File: config.mk
export PLATFORM = asap7
export DESIGN_NAME = keypad_supervisor
export DESIGN_NICKNAME = d
export VERILOG_FILES = /design/src/rtl/keypad_pkg.sv /design/src/rtl/kps_timer.sv /design/src/rtl/keypad_supervisor.sv
export SDC_FILE = /design/constraint.sdc
export NUM_CORES = 1
export LEC_CHECK = 0
export BUFFER_PORTS_ARGS = -buffer_cell BUFx2_ASAP7_75t_R
export CORE_UTILIZATION = 28
export CORNER = BC
export DETAILED_ROUTE_END_ITERATION = 8
export PLACE_DENSITY = 0.56
export SYNTH_ARGS = -nofsm -noshare
export SYNTH_HDL_FRONTEND = slang
export SYNTH_SLANG_ARGS = --single-unit
File: constraint.sdc
# times in ps, capacitances in fF
create_clock -name clk -period 220 [get_ports clk]
set_clock_uncertainty 10 [all_clocks]
set_input_delay 22 -clock clk [delete_from_list [all_inputs] [get_ports clk]]
set_output_delay 22 -clock clk [all_outputs]
set_load 0.5 [all_outputs]
File: src/rtl/keypad_pkg.sv
// ============================================================================
// Module   : keypad_pkg
// Brief    : Shared types and default constants for the keypad supervisor.
// Revision : 1.0 - initial release
// ============================================================================
`default_nettype none

package keypad_pkg;

    typedef enum logic [1:0] {
        KPS_LOCKED  = 2'd0,
        KPS_OPEN    = 2'd1,
        KPS_LOCKOUT = 2'd2,
        KPS_ALARM   = 2'd3
    } kps_state_e;

    localparam int KPS_MAX_FAIL_DEF    = 3;
    localparam int KPS_MAX_LOCKOUT_DEF = 2;
    localparam int KPS_LOCKOUT_CYC_DEF = 16;
    localparam int KPS_RELOCK_CYC_DEF  = 32;
    localparam int KPS_CW_DEF          = 6;

    // Status lines coming back from the keypad FSM
    typedef struct packed {
        logic rsto;
        logic ulck;
    } kp_status_t;

    typedef logic [2:0] kps_cnt_t;

endpackage

`default_nettype wire

File: src/rtl/kps_timer.sv
// ============================================================================
// Module   : kps_timer
// Brief    : Loadable down-counter that saturates at zero; shared by the
//            lockout and auto-relock intervals.
// Revision : 1.0 - initial release
// ============================================================================
`default_nettype none

module kps_timer #(
    parameter int CW = 6
) (
    input  logic          clk,
    input  logic          reset,
    input  logic          load,
    input  logic          en,
    input  logic [CW-1:0] load_val,
    output logic          zero
);

    logic [CW-1:0] count;

    always_ff @(posedge clk) begin
        if (reset) begin
            count <= '0;
        end else if (load) begin
            count <= load_val;
        end else if (en && (count != '0)) begin
            count <= count - CW'(1);
        end
    end

    assign zero = (count == '0);

endmodule

`default_nettype wire

File: src/rtl/keypad_supervisor.sv
// ============================================================================
// Module   : keypad_supervisor
// Brief    : Supervises the keypad combination FSM: failure counting, timed
//            lockout, alarm escalation and open/relock handling.
//            Define KPS_AUTO_RELOCK_EN to relock OPEN after RELOCK_CYC clocks.
// Revision : 1.0 - initial release
// ============================================================================
`default_nettype none

module keypad_supervisor
    import keypad_pkg::*;
#(
    parameter int MAX_FAIL    = KPS_MAX_FAIL_DEF,
    parameter int MAX_LOCKOUT = KPS_MAX_LOCKOUT_DEF,
    parameter int LOCKOUT_CYC = KPS_LOCKOUT_CYC_DEF,
    parameter int RELOCK_CYC  = KPS_RELOCK_CYC_DEF,
    parameter int CW          = KPS_CW_DEF
) (
    input  logic       clk,
    input  logic       reset,
    input  logic       kp_rsto,
    input  logic       kp_ulck,
    input  logic       door_close,
    input  logic       admin_clr,
    output logic       kp_enbl,
    output logic       kp_clr,
    output logic       open,
    output logic       lockout,
    output logic       alarm,
    output logic [2:0] fail_cnt,
    output logic [2:0] lock_cnt,
    output logic [1:0] state
);

    localparam kps_cnt_t      MAX_FAIL_C    = 3'(MAX_FAIL);
    localparam kps_cnt_t      MAX_LOCKOUT_C = 3'(MAX_LOCKOUT);
    localparam logic [CW-1:0] LOCKOUT_LOAD  = CW'(LOCKOUT_CYC - 1);
    localparam logic [CW-1:0] RELOCK_LOAD   = CW'(RELOCK_CYC - 1);

    kps_state_e cur_state;
    kp_status_t kp_now;
    kp_status_t kp_q;

    logic          armed;
    logic          fail_ev;
    logic          ulck_ev;
    logic          unlock_go;
    kps_cnt_t      fail_next;
    kps_cnt_t      lock_next;
    logic          fail_trip;
    logic          alarm_trip;
    logic          timer_load;
    logic          timer_en;
    logic          timer_zero;
    logic          relock_due;
    logic [CW-1:0] timer_val;

    assign kp_now = '{rsto: kp_rsto, ulck: kp_ulck};

    // Edges only count while the keypad is actually enabled in LOCKED
    assign armed     = (cur_state == KPS_LOCKED) && kp_enbl;
    assign fail_ev   = armed && kp_now.rsto && !kp_q.rsto;
    assign ulck_ev   = armed && kp_now.ulck && !kp_q.ulck;
    assign unlock_go = ulck_ev && !fail_ev;

    assign fail_next  = fail_cnt + 3'd1;
    assign lock_next  = lock_cnt + 3'd1;
    assign fail_trip  = fail_ev && (fail_next == MAX_FAIL_C);
    assign alarm_trip = fail_trip && (lock_next == MAX_LOCKOUT_C);

    assign timer_load = (fail_trip && !alarm_trip) || unlock_go;
    assign timer_val  = unlock_go ? RELOCK_LOAD : LOCKOUT_LOAD;

`ifdef KPS_AUTO_RELOCK_EN
    assign timer_en   = (cur_state == KPS_LOCKOUT) || (cur_state == KPS_OPEN);
    assign relock_due = (cur_state == KPS_OPEN) && timer_zero;
`else
    assign timer_en   = (cur_state == KPS_LOCKOUT);
    assign relock_due = 1'b0;
`endif

    kps_timer #(
        .CW (CW)
    ) u_timer (
        .clk      (clk),
        .reset    (reset),
        .load     (timer_load),
        .en       (timer_en),
        .load_val (timer_val),
        .zero     (timer_zero)
    );

    always_ff @(posedge clk) begin
        if (reset) begin
            cur_state <= KPS_LOCKED;
            kp_clr    <= 1'b1;
            fail_cnt  <= 3'd0;
            lock_cnt  <= 3'd0;
            kp_q      <= '0;
        end else begin
            kp_q   <= kp_now;
            kp_clr <= 1'b0;
            case (cur_state)
                KPS_LOCKED: begin
                    if (fail_ev) begin
                        if (fail_trip) begin
                            fail_cnt <= 3'd0;
                            // lock_cnt stays below MAX_LOCKOUT when escalating
                            if (alarm_trip) begin
                                cur_state <= KPS_ALARM;
                            end else begin
                                cur_state <= KPS_LOCKOUT;
                                lock_cnt  <= lock_next;
                            end
                        end else begin
                            fail_cnt <= fail_next;
                        end
                    end else if (ulck_ev) begin
                        cur_state <= KPS_OPEN;
                        fail_cnt  <= 3'd0;
                        lock_cnt  <= 3'd0;
                    end
                end
                KPS_OPEN: begin
                    if (door_close || relock_due) begin
                        cur_state <= KPS_LOCKED;
                        kp_clr    <= 1'b1;
                    end
                end
                KPS_LOCKOUT: begin
                    if (timer_zero) begin
                        cur_state <= KPS_LOCKED;
                        kp_clr    <= 1'b1;
                    end
                end
                KPS_ALARM: begin
                    if (admin_clr) begin
                        cur_state <= KPS_LOCKED;
                        kp_clr    <= 1'b1;
                        fail_cnt  <= 3'd0;
                        lock_cnt  <= 3'd0;
                    end
                end
                default: begin
                    cur_state <= KPS_LOCKED;
                    kp_clr    <= 1'b1;
                end
            endcase
        end
    end

    assign kp_enbl = (cur_state == KPS_LOCKED) && !kp_clr;
    assign open    = (cur_state == KPS_OPEN);
    assign lockout = (cur_state == KPS_LOCKOUT);
    assign alarm   = (cur_state == KPS_ALARM);
    assign state   = cur_state;

endmodule

`default_nettype wire

# --- Yosys cells after proc, flatten, opt, wreduce, memory -nomap -nowiden ---
# Index checks and enable logic that the tools add are counted.
word_totals:
  regBits: 17
  inputBits: 6
  output_inout_bits: 13
op_classes:
  addsub: 3
  n_eq_ne: 11
  n_mux: 24
  n_reduce_logical: 25
ops:
  columns: ["operator", "count"]
  rows:
  - ["$mux W3", 7]
  - ["$mux W2", 6]
  - ["$mux W6", 2]
  - ["$pmux W3 S2", 2]
  - ["$logic_and A1 B1 Y1", 11]
  - ["$reduce_and A5 Y1", 2]
  - ["$ne A3 B3 Y1 const B", 3]
  - ["$pmux W2 S4", 1]
  - ["$add A3 B1 Y3 const B", 2]
  - ["$eq A3 B2 Y1 const B", 2]
  - ["$logic_not A6 Y1", 1]
  - ["$ne A2 B2 Y1 const B", 3]
  - ["$reduce_bool A6 Y1", 1]
  - ["$sub A6 B1 Y6 const B", 1]
  - ["$logic_not A1 Y1", 5]
  - ["$mux W5", 1]
  - ["$eq A2 B2 Y1 const B", 2]
  - ["$mux W1", 4]
  - ["$reduce_bool A2 Y1", 2]
  - ["$pmux W1 S3", 1]
  - ["$reduce_and A3 Y1", 1]
  - ["$eq A2 B1 Y1 const B", 1]
  - ["$logic_not A2 Y1", 1]
  - ["$logic_or A1 B1 Y1", 1]

# --- Depth between registers and ports, before layout ---
# Gate-level depths: netlist (run 1).
depth:
  ltp_word: 11
  mapped_depth: 6
  ltp_nobuf: 5

# --- Hierarchy ---
# Synthesis (run 1) repeated with hierarchy kept, for this count alone.
unflattened:
  cells_unflattened: 129
  hier_area_um2: 16.534
modules_own_cells:
  columns: ["mod", "n_inst", "cells_each", "area_each_um2", "seq_area_each_um2"]
  rows:
  - ["keypad_supervisor", 1, 85, 10.570, 3.208]
  - ["kps_timer", 1, 44, 5.963, 1.750]

# --- Worst setup path before layout (run 1) ---
# OpenSTA, ideal clock, no wires.
synth_timing:
  path_type: "register to register"
  startpoint: "register kp_clr"
  endpoint: "register cur_state[1] (netlist: state[1])"
  arrival_ps: 155.1
  slack_ps: 39.7
  stages_incl_launch_ff: 5
  n_path_buf: 0
  cell_sequence: "DFFHQNx1 > AND5x2 > AO221x1 > OR3x1 > AND3x2"
synth_via:
  elab_chain_len: 8
synth_lines:
  columns: ["element", "line", "source"]
  rows:
  - ["start: declaration", "keypad_supervisor.sv:26", "output logic kp_clr,"]
  - ["start signal: assignment", "keypad_supervisor.sv:96", "kp_clr <= 1'b1;"]
  - ["start signal: assignment", "keypad_supervisor.sv:102", "kp_clr <= 1'b0;"]
  - ["start signal: assignment", "keypad_supervisor.sv:127", "kp_clr <= 1'b1;"]
  - ["$logic_not A1 Y1 (*)", "keypad_supervisor.sv:152", "assign kp_enbl = (cur_state == KPS_LOCKED) && !kp_clr;"]
  - ["$logic_and A1 B1 Y1 (*)", "keypad_supervisor.sv:152", null]
  - ["$logic_and A1 B1 Y1 (*)", "keypad_supervisor.sv:61", "assign armed = (cur_state == KPS_LOCKED) && kp_enbl;"]
  - ["$logic_and A1 B1 Y1 (2 in a row)", "keypad_supervisor.sv:62", "assign fail_ev = armed && kp_now.rsto && !kp_q.rsto;"]
  - ["$logic_and A1 B1 Y1", "keypad_supervisor.sv:68", "assign fail_trip = fail_ev && (fail_next == MAX_FAIL_C);"]
  - ["$ne A3 B3 Y1 (no source line)", null, null]
  - ["$reduce_and A5 Y1 (no source line)", null, null]
  - ["end signal: assignment", "keypad_supervisor.sv:95", "cur_state <= KPS_LOCKED;"]
  - ["end signal: assignment", "keypad_supervisor.sv:110", "cur_state <= KPS_ALARM;"]
  - ["end signal: assignment", "keypad_supervisor.sv:112", "cur_state <= KPS_LOCKOUT;"]
  - ["end: declaration", "keypad_supervisor.sv:40", "kps_state_e cur_state;"]
# Every way passes the cells marked *; elsewhere a longest branch is shown, timed or not.
# A chain may end at the register's enable or synchronous reset.

# --- Worst setup path in the final report (run 1) ---
layout_timing:
  startpoint: "register cur_state[0] (netlist: state[0])"
  endpoint: "register lock_cnt[1]"
layout_via:
  elab_chain_len: 9
layout_lines:
  columns: ["element", "line", "source"]
  rows:
  - ["$logic_not A2 Y1", "keypad_supervisor.sv:61, keypad_supervisor.sv:103, keypad_supervisor.sv:152", null]
  - ["$logic_and A1 B1 Y1", "keypad_supervisor.sv:152", null]
  - ["$logic_and A1 B1 Y1", "keypad_supervisor.sv:61", null]
  - ["$logic_and A1 B1 Y1 (2 in a row)", "keypad_supervisor.sv:62", null]
  - ["$logic_and A1 B1 Y1", "keypad_supervisor.sv:68", null]
  - ["$logic_and A1 B1 Y1", "keypad_supervisor.sv:69", "assign alarm_trip = fail_trip && (lock_next == MAX_LOCKOUT_C);"]
  - ["$ne A3 B3 Y1 (no source line)", null, null]
  - ["$reduce_and A5 Y1 (no source line)", null, null]
  - ["end signal: assignment", "keypad_supervisor.sv:113", "lock_cnt <= lock_next;"]
  - ["end: declaration", "keypad_supervisor.sv:31", "output logic [2:0] lock_cnt,"]
# Several ways; a longest one is shown, not always the timed one.

==> impl_results.md, run 1 <==
- CTS tree: built
- Global-route wire length before repair: 466 um
- Flop pwr share: a little over a third
- Row count: 26
- Total wire length: 285 um
- Setup Crit Path Kind: flop to flop
- Chip Width: 9.277 um
- Largest net degree at the start of global routing: 13
- TNS Setup: 0 ps
- Hold Vio Cnt, Final: 0
- Area delta synth->final: 23.30%
- Slew Limit Fails: 0
- Gr ovfl total: 0
- Most frequent cells in the layout: 24 x BUFx2, 17 x DFFHQNx1, 11 x INVx1
- PwrDens: between 20000 and 30000 nW/um2
- Gpl congestion: between 0.5 and 0.6
- Dominant synthesized flop cell: DFFHQNx1
- Main combinational cell family by area after synthesis: simple AND/OR/NAND/NOR gates
- Crit share post-route: 90.12%
- XOR/XNOR Fraction of Synth Area: under 10%
- Switch share: a little over a third
- Final ANT Viol Nets: 0
- YS warnings: 1
- Post-DP Area: ~18 um2
- Share of layout cells above drive strength 1: 42.45%
- Post-cts sizing count: 0
- Clock root cell: BUFx2
- CTS Buffer Depth: 2
- Sequential fraction of the synthesis area: approximately a third
- Die area: roughly 86 um2
- Port bufs: 18
- Vias: 1090
- Register bit total from synthesis: 17
- Worst Setup End Kind: flop
- Leakage: between 10 and 15 nW
- Ports: 19
- CP most frequent cell: OR3x1
- Outcome: finished clean
- Internal power: 339.2 uW
- Final HPWL DP: between 200 and 250 um
- Setup-failing EPs final: 0
- Post-CTS setup buffer count: 0
- Worst hold path type: primary input to flop
- Mean Syn Cell Area: roughly 0.13 um2
- Worst-Margin Slew: 52.04 ps
- Adder-Cell Fraction of Synth Area: 0%
- CTS sink count: 17
- Effective utilization at floorplan: about 29%
- Vias in the first global route: 1044
- Worst path cell trace: AND5x2 > INVx3 > OR3x1 > OR3x1 > OAI22x1
- DRT Pass-1 Iters: 2
- RSZ-0062 raised after global routing: false
- Post-Synthesis Net Count: 120
- Fillers: around 260
- Die height: between 9 and 10 um
- Post-CTS Hold Buffers: 3
- TritonCTS Buffers: 3
- Switching pwr: between 150 and 200 uW
- Core Area: around 51 um2
- Comb pwr share: between 40% and 50%
- DRC viols: 0
- Commonest non-fill, non-tap cell in the layout: BUFx2
- Setup crit start kind: flop
- CP Max Fanout: 8
- Clock slew at reported path FFs: 24 ps
- Crit path arrival time: around 210 ps
- Nets: about 150
- Simple-Gate Fraction of Synth Area: 33.43%
- Compound-Gate Fraction of Synth Area: a little over a fifth
- Rel. slew slack: between 80% and 90%
- Maximum clock rate: around 5.0 GHz
- Insertion delay to the later sink of the worst-skew pair: between 30 and 40 ps
- Diode count: 0
- Final min period: around 200 ps
- GRT Total Usage: 4.206%
- Max incr delay on CP: about 60 ps
- Post-synthesis cell type count: 32
- Final Cell Area: 18.28 um2
- Maximum VDD drop: between 4000 and 5000 uV
- Mapped cell area: about 15 um2
- Clk pwr share: between 10% and 20%
- Max-Cap Viols: 0
- Post-layout util: 35.99%
- DR vias/cell: approximately 5.7
- Critical Path RT: around 230 ps
- Crit-path slowest cell: DFFHQNx1
- 1st-iter DRT viols: 5
- Mapped Cells: around 110
- Fraction of registers with async set or reset after synthesis: 0%
- H-Tree Depth: 1
- Wire per inst: ~1.5 um
-- synthesized netlist by cell type (all sizes together), types with 3 or more instances --
cell	n	area, um2
AND2	7	0.6707
OR3	10	0.8748
DFFHQN	17	4.957
AO21	5	0.4374
NAND2	6	0.5832
OA21	6	0.6124
OAI21	3	0.3499
AND3	7	0.6415
AOI21	8	0.9331
BUF	3	0.3062
NOR2	5	0.4374
INV	16	0.7873
AND4	3	0.3062
-- final cells by class --
cell class                      count  area [um2]  area share, %
Inverter                           16      0.7873          4.306
Tap cell                           52       1.516          8.293
Sequential cell                    17       4.957          27.11
Multi-Input combinational cell     78       8.777          48.01
Timing Repair Buffer               24       1.793          9.809
Clock buffer                        4      0.4520          2.472
-- per-stage QoR --
| stage | cells | hold slack (ps) | worst slack [ps] | total power, mW |
|---|---|---|---|---|
| floorplan | 114 | 14.15 | 39.67 | 0.4096 |
| global placement | 184 | 29.49 | 28.77 | 0.4483 |
| detailed placement | 184 | 29.83 | 26.68 | 0.4489 |
| CTS | 191 | 2.533 | 22.52 | 0.5352 |
| global route | 191 | 2.686 | 18.56 | 0.5506 |
| finish | 191 | 2.823 | 21.74 | 0.5320 |
-- critical path, delay by kind of cell, from the launching register on --
kind,cells,cell delay [ps]
simple gates,3,91
flops,1,60
buf+inv,1,12
compound gates,1,10
-- cell families (layout without fill, tap and decap cells) --
kind of cell    count (synthesis)  after routing
xor+xnor                        4              4
simple gates                   46             46
buf+inv                        19             44
compound gates                 28             28
flops                          17             17
-- per-layer routing --
layer / wire, um / GRT usage, % / up-vias
M1: - / - / 445
M2: 126 / 9.483 / 586
M3: 130 / 8.071 / 51
M4: 21 / 1.983 / 8
M5: 5 / 0.8876 / 0
M6: 0 / 0 / 0
M7: 0 / 0 / -
-- path summary, 6_finish.rpt --
check / slack [ps] / startpoint / cells past startpoint / endpoint
setup / recovery: 22 / state[0] / 5 / lock_cnt[1]
hold / removal: 3 / kp_ulck / 3 / kp_q[0]
setup reg to reg: 22 / state[0] / 5 / lock_cnt[1]
hold reg to reg: 38 / u_timer.count[5] / 2 / u_timer.count[5]
-- registers in the layout, indices dropped and copies added (netlist names) --
register	count
state	2
kp_q	2
fail_cnt	3
kp_clr	1
lock_cnt	3
u_timer.count	6
-- power by group through the flow --
stage                     Sequential, mW  Clock, mW  Combinational, mW
after floorplan                    0.184          0              0.225
after global placement             0.190          0              0.259
after detailed placement           0.190          0              0.259
after CTS                          0.185     0.0890              0.262
after global routing               0.186     0.0912              0.273
final                              0.185     0.0875              0.260
No activity file was read; power rests on OpenSTA's default activity.
==> run 2, diff against run 1 <==
- PLACE_DENSITY: 0.56 -> 0.58
- clock period: 220 -> 170 ps (I/O delays scaled with it)
==> impl_results.md, run 2 (synthesis results as in run 1) <==
- Clock slew at reported path FFs: approximately 22 ps
- Storage cell area: 4.972 um2
- CTS Buffer Depth: 2
- GRT Total Usage: 4.695%
- TritonCTS Buffers: 3
- Largest net degree at the start of global routing: 10
- RSZ-0062 raised after global routing: true
- Worst path cell trace: BUFx3 > AND5x2 > NOR3x2 > AO221x1 > AOI211x1 > OA21x2
- Row count: 26
- Max incr delay on CP: approximately 43 ps
- CTS sink count: 17
- Maximum clock rate: ~5.6 GHz
- Worst Setup End Kind: flop
- Diode count: 0
- CP Max Fanout: 3
- Die height: about 9 um
- Crit path arrival time: between 150 and 200 ps
- Post-DP Area: roughly 20 um2
- CTS tree: built
- Vias: ~1200
- 1st-iter DRT viols: 21
- Setup crit start kind: flop
- Outcome: complete, but fails checks
- Hold Vio Cnt, Final: 0
- Gpl congestion: about 0.51
- DR vias/cell: 5.407
- Slew Limit Fails: 0
- Final Cell Area: 21.18 um2
- Nets: ~180
- H-Tree Depth: 1
- Max reg flops: 6
- DRT Pass-1 Iters: 3
- Non-filler cells in the finished layout: 221
- Top reg by flops: u_timer.count
- Ports: 19
- Insertion delay to the later sink of the worst-skew pair: 33 ps
- Biggest regs: u_timer.count: 6 flops, fail_cnt: 3 flops, lock_cnt: 3 flops
- Vias in the first global route: about 1200
- CP top delay family: compound AO/OA/AOI/OAI gates
- Final ANT Viol Nets: 0
- Maximum VDD drop: around 6000 uV
- Total wire length: roughly 320 um
- Wire per inst: between 1 and 1.5 um
- Worst Path Buf+Inv: 1
- Crit share post-route: 105.1%
- Setup-failing EPs final: 7
- Fillers: 272
- Final HPWL DP: between 200 and 300 um
- Critical Path RT: 186 ps
- Die area: approximately 86 um2
- Port bufs: 18
- Commonest non-fill, non-tap cell in the layout: BUFx3
- Most frequent cells in the layout: 28 x BUFx3, 25 x BUFx2, 16 x DFFHQNx1
- Worst hold path type: primary input to flop
- DRC viols: 0
- Share of layout cells above drive strength 1: a little over half
- Setup Crit Path Kind: flop to flop
- Chip Width: around 9 um
- Leakage: ~15 nW
- Post-layout util: 41.70%
- Worst-Margin Slew: roughly 46 ps
- Clock root cell: BUFx2
- Global-route wire length before repair: slightly above 500 um
- Placed cells: between 200 and 250
- Worst setup margin: -8.599 ps
- Area delta synth->final: 42.87%
- Failing checks: setup timing
- Final min period: approximately 180 ps
- Gr ovfl total: 0
- Rel. slew slack: approximately 86%
- Max-Cap Viols: 0
- Effective utilization at floorplan: 29.19%
- Hold_ws: roughly 8.6 ps
- PwrDens: 36170 nW/um2
- Area occupied by multi-input gates: about 9 um2
- Core Area: 50.80 um2
- Crit-path slowest cell: DFFHQNx1
- Pre-CTS setup slack: -13.39 ps
[run 2: layer usage]
layer / wire length (um) / track usage, %
M2: 132 / 9.865
M3: 157 / 9.663
M4: 22 / 2.219
M5: 4 / 0.9369
M6: 0 / 0
M7: 0 / 0
[run 2: per-stage QoR]
step / total power, mW / setup TNS, ps
5_1_grt: 0.7925 / -84.92
2_1_floorplan: 0.5300 / -33.47
3_5_place_dp: 0.6537 / -60.04
6_report: 0.7663 / -38.17
4_1_cts: 0.7578 / -44.34
3_3_place_gp: 0.6499 / -43.03
[run 2: layout make-up]
cell class	count	area share, %
multi-input cells	78	42.05
repair buffers	54	22.09
inverters	16	3.854
clock buffers	4	1.376
flip-flops and latches	17	23.47
well taps	52	7.158
[run 2: path summary, 6_finish.rpt]
path,start,to,slack [ps],cells after the start
worst max-delay path,state[1],state[0],-9,6
worst max register to register,state[1],state[0],-9,6
worst min register to register,u_timer.count[5],u_timer.count[5],39,2
worst min-delay path,reset,fail_cnt[0],9,4
[run 2: tightest hold or removal path: stages]
cell	delay [ps]
BUFx2	10
BUFx2	16
BUFx2	15
NOR2x1	7
[run 2: report_power, final]
part           leakage, nW  switching [mW]  internal, mW  total [mW]
registers             2.80          0.0304         0.201       0.232
logic                 11.7           0.194         0.261       0.455
clock network        0.174          0.0484        0.0315      0.0799
[run 2: what timing repair did]
action	4_1_cts	5_1_grt
setup buffers	2	1
gates resized for setup	8	8
pin swaps	10	6
endpoints found under the hold margin	3	0
hold buffers	6	0
endpoints found under the setup margin	11	15
==> run 3, diff against run 2 <==
- PLACE_DENSITY: 0.58 -> 0.57
- SYNTH_HIERARCHICAL: not set -> 1
- SYNTH_MINIMUM_KEEP_SIZE: not set -> 0
==> impl_results.md, run 3 <==
- Outcome: complete, but fails checks
- Failing checks: setup timing
- DRT Pass-1 Iters: 4
- Final HPWL DP: 284 um
- Comb pwr share: 52.2%
- Compound-Gate Fraction of Synth Area: 28.04%
- Total wire length: roughly 380 um
- Gr ovfl total: 0
- Top cells by area, synth: DFFHQNx1 30%, AND2x2 6.9%, OA21x2 5.6%
- Chip Width: between 9 and 10 um
- Maximum clock rate: between 5 and 6 GHz
- Fraction of registers with async set or reset after synthesis: 0%
- Slew Limit Fails: 0
- Effective utilization at floorplan: roughly 29%
- Clock root cell: BUFx2
- Critical Path RT: about 190 ps
- Dominant synthesized flop cell: DFFHQNx1
- Biggest regs: u_timer/count: 6 flops, fail_cnt: 3 flops, lock_cnt: 3 flops
- Clk pwr share: 18.4%
- Area delta synth->final: 52.11%
- Core Area: roughly 58 um2
- Largest net degree at the start of global routing: 11
- Most frequent cells in the layout: 42 x BUFx3, 22 x BUFx2, 16 x DFFHQNx1
- Top-count cell post-synth: INVx1
- PwrDens: 25490 nW/um2
- Gpl congestion: between 0.5 and 0.6
- Clock slew at reported path FFs: between 20 and 30 ps
- Register bit total from synthesis: 17
- Final min period: approximately 190 ps
- Wire per inst: roughly 1.5 um
- TritonCTS Buffers: 3
- Switching pwr: 207.3 uW
- Post-layout util: 43.69%
- Vias: 1435
- CP Max Fanout: 6
- Setup Crit Path Kind: flop to flop
- Max incr delay on CP: approximately 48 ps
- Fillers: 289
- Global-route wire length before repair: roughly 600 um
- Simple-Gate Fraction of Synth Area: 31.22%
- Leakage: roughly 19 nW
- CTS Buffer Depth: 2
- Insertion delay to the later sink of the worst-skew pair: 34 ps
- Post-synthesis cell type count: 37
- Largest area contributor in the netlist: DFFHQNx1
- Top cell type's share of synthesized area: 29.98%
- Flop pwr share: between 20% and 30%
- Die height: between 9 and 10 um
- CTS tree: built
- Sequential fraction of the synthesis area: between 20 and 30%
- Final ANT Viol Nets: 0
- H-Tree Depth: 1
- Nets: roughly 210
- Internal power: 433.9 uW
- RSZ-0062 raised after global routing: true
- DR vias/cell: 5.584
- Die area: approximately 94 um2
- CTS sink count: 17
- Worst Setup End Kind: flop
- Rel. slew slack: between 80% and 90%
- Crit path arrival time: ~200 ps
- Commonest non-fill, non-tap cell in the layout: BUFx3
- Switch share: ~32%
- Port bufs: 18
- YS warnings: 33
- Ports: 19
- Maximum VDD drop: approximately 5700 uV
- Max-Cap Viols: 0
- Mapped Cells: 129
- Setup crit start kind: flop
- Top reg by flops: u_timer/count
- Row count: 28
- Max reg flops: 6
- Vias in the first global route: approximately 1400
- Setup-failing EPs final: 16
- Crit-path slowest cell: DFFHQNx1
- Worst hold path type: primary input to flop
- Mean Syn Cell Area: around 0.13 um2
- Mapped cell area: around 17 um2
- GRT Total Usage: between 5 and 6%
- Worst setup margin: -17.95 ps
- Pre-CTS setup slack: -27.82 ps
- Share of layout cells above drive strength 1: approximately three fifths
- Worst path cell trace: AND5x2 > AND3x4 > AO21x2 > BUFx3 > OA31x2
- Crit share post-route: 110.6%
- Worst-Margin Slew: 36.54 ps
- Diode count: 0
- Hold Vio Cnt, Final: 0
- Synth top cells by count: 18 x INVx1, 17 x DFFHQNx1, 13 x AND2x2
- XOR/XNOR Fraction of Synth Area: less than 1%
- Adder-Cell Fraction of Synth Area: 0%
- DRC viols: 0
- 1st-iter DRT viols: 9
- Main combinational cell family by area after synthesis: simple AND/OR/NAND/NOR gates
==> run 3: cell types whose count changed after synthesis, moves of 3 or more <==
| cell | delta |
|---|---|
| INVx1 | +7 |
| AND2x2 | +7 |
| OA21x2 | +3 |
| AND5x1 | +3 |
| AOI21x1 | -4 |
| OA31x2 | +3 |
| INVx2 | -3 |
| OR3x1 | -5 |
==> run 3: area by class of cell <==
cell class,instances,area (um2),area share [%]
multi-input combinational,84,10.32,41.04
inverter,20,1.035,4.116
clock buffer,4,0.4520,1.797
tap,56,1.633,6.493
timing repair buffer,71,6.517,25.91
sequential,17,4.972,19.77
tie,5,0.2187,0.8696
==> run 3: cell families (layout without fill, tap and decap cells) <==
logic type	after synthesis	after routing
and+or+nand+nor	49	49
AOI/OAI and AO/OA	34	34
buffers and inverters	26	95
DFF	17	17
other	2	5
xor gates and xnor gates	1	1
==> run 3: stage by stage <==
stage	instances	instance area, um2	TNS (ps)	hold slack, ps	total power [mW]
finish	257	25.15	-147.3	2.323	0.6412
global placement	233	22.03	-182.7	23.32	0.4408
floorplan	132	16.81	-269.9	5.182	0.3703
CTS	253	24.61	-138.2	1.558	0.6082
global route	257	25.15	-203.8	1.491	0.6572
detailed placement	233	22.03	-191.0	24.19	0.4424
==> run 3: layer usage <==
layer  GRT usage [%]  wire [um]  up-vias
M7                 0          0        -
M6                 0          0        0
M5             1.080          7        0
M4             1.441         22       14
M3             10.80        193       58
M2             10.75        153      773
M1                 -          -      590
==> run 3: power by group through the flow <==
stage	registers [mW]	clock network [mW]	logic, mW
after floorplan	0.194	0	0.176
after global placement	0.195	0	0.246
after detailed placement	0.195	0	0.247
after CTS	0.189	0.120	0.300
after global routing	0.190	0.123	0.344
final	0.189	0.118	0.334
==> run 3: worst max-delay path, delay by kind of cell (launching register included) <==
family | cells | cell delay [ps]
and+or+nand+nor | 2 | 54
DFF | 1 | 48
AOI/OAI and AO/OA | 2 | 46
buffers and inverters | 1 | 20
==> run 3: worst paths after layout <==
kind / depth (start not counted) / startpoint / endpoint / slack (ps)
max: 5 / state[1] / u_timer/count[3] / -18
max reg2reg: 5 / state[1] / u_timer/count[3] / -18
min: 3 / reset / state[0] / 2
min reg2reg: 3 / u_timer/count[5] / u_timer/count[5] / 52
==> run 3: what timing repair did <==
item / in CTS / in global routing
pin swaps: 12 / 6
gates resized for setup: 21 / 4
hold buffers: 5 / 0
endpoints found under the hold margin: 6 / 0
gates cloned: 0 / 0
setup buffers: 11 / 4
endpoints found under the setup margin: 14 / 17
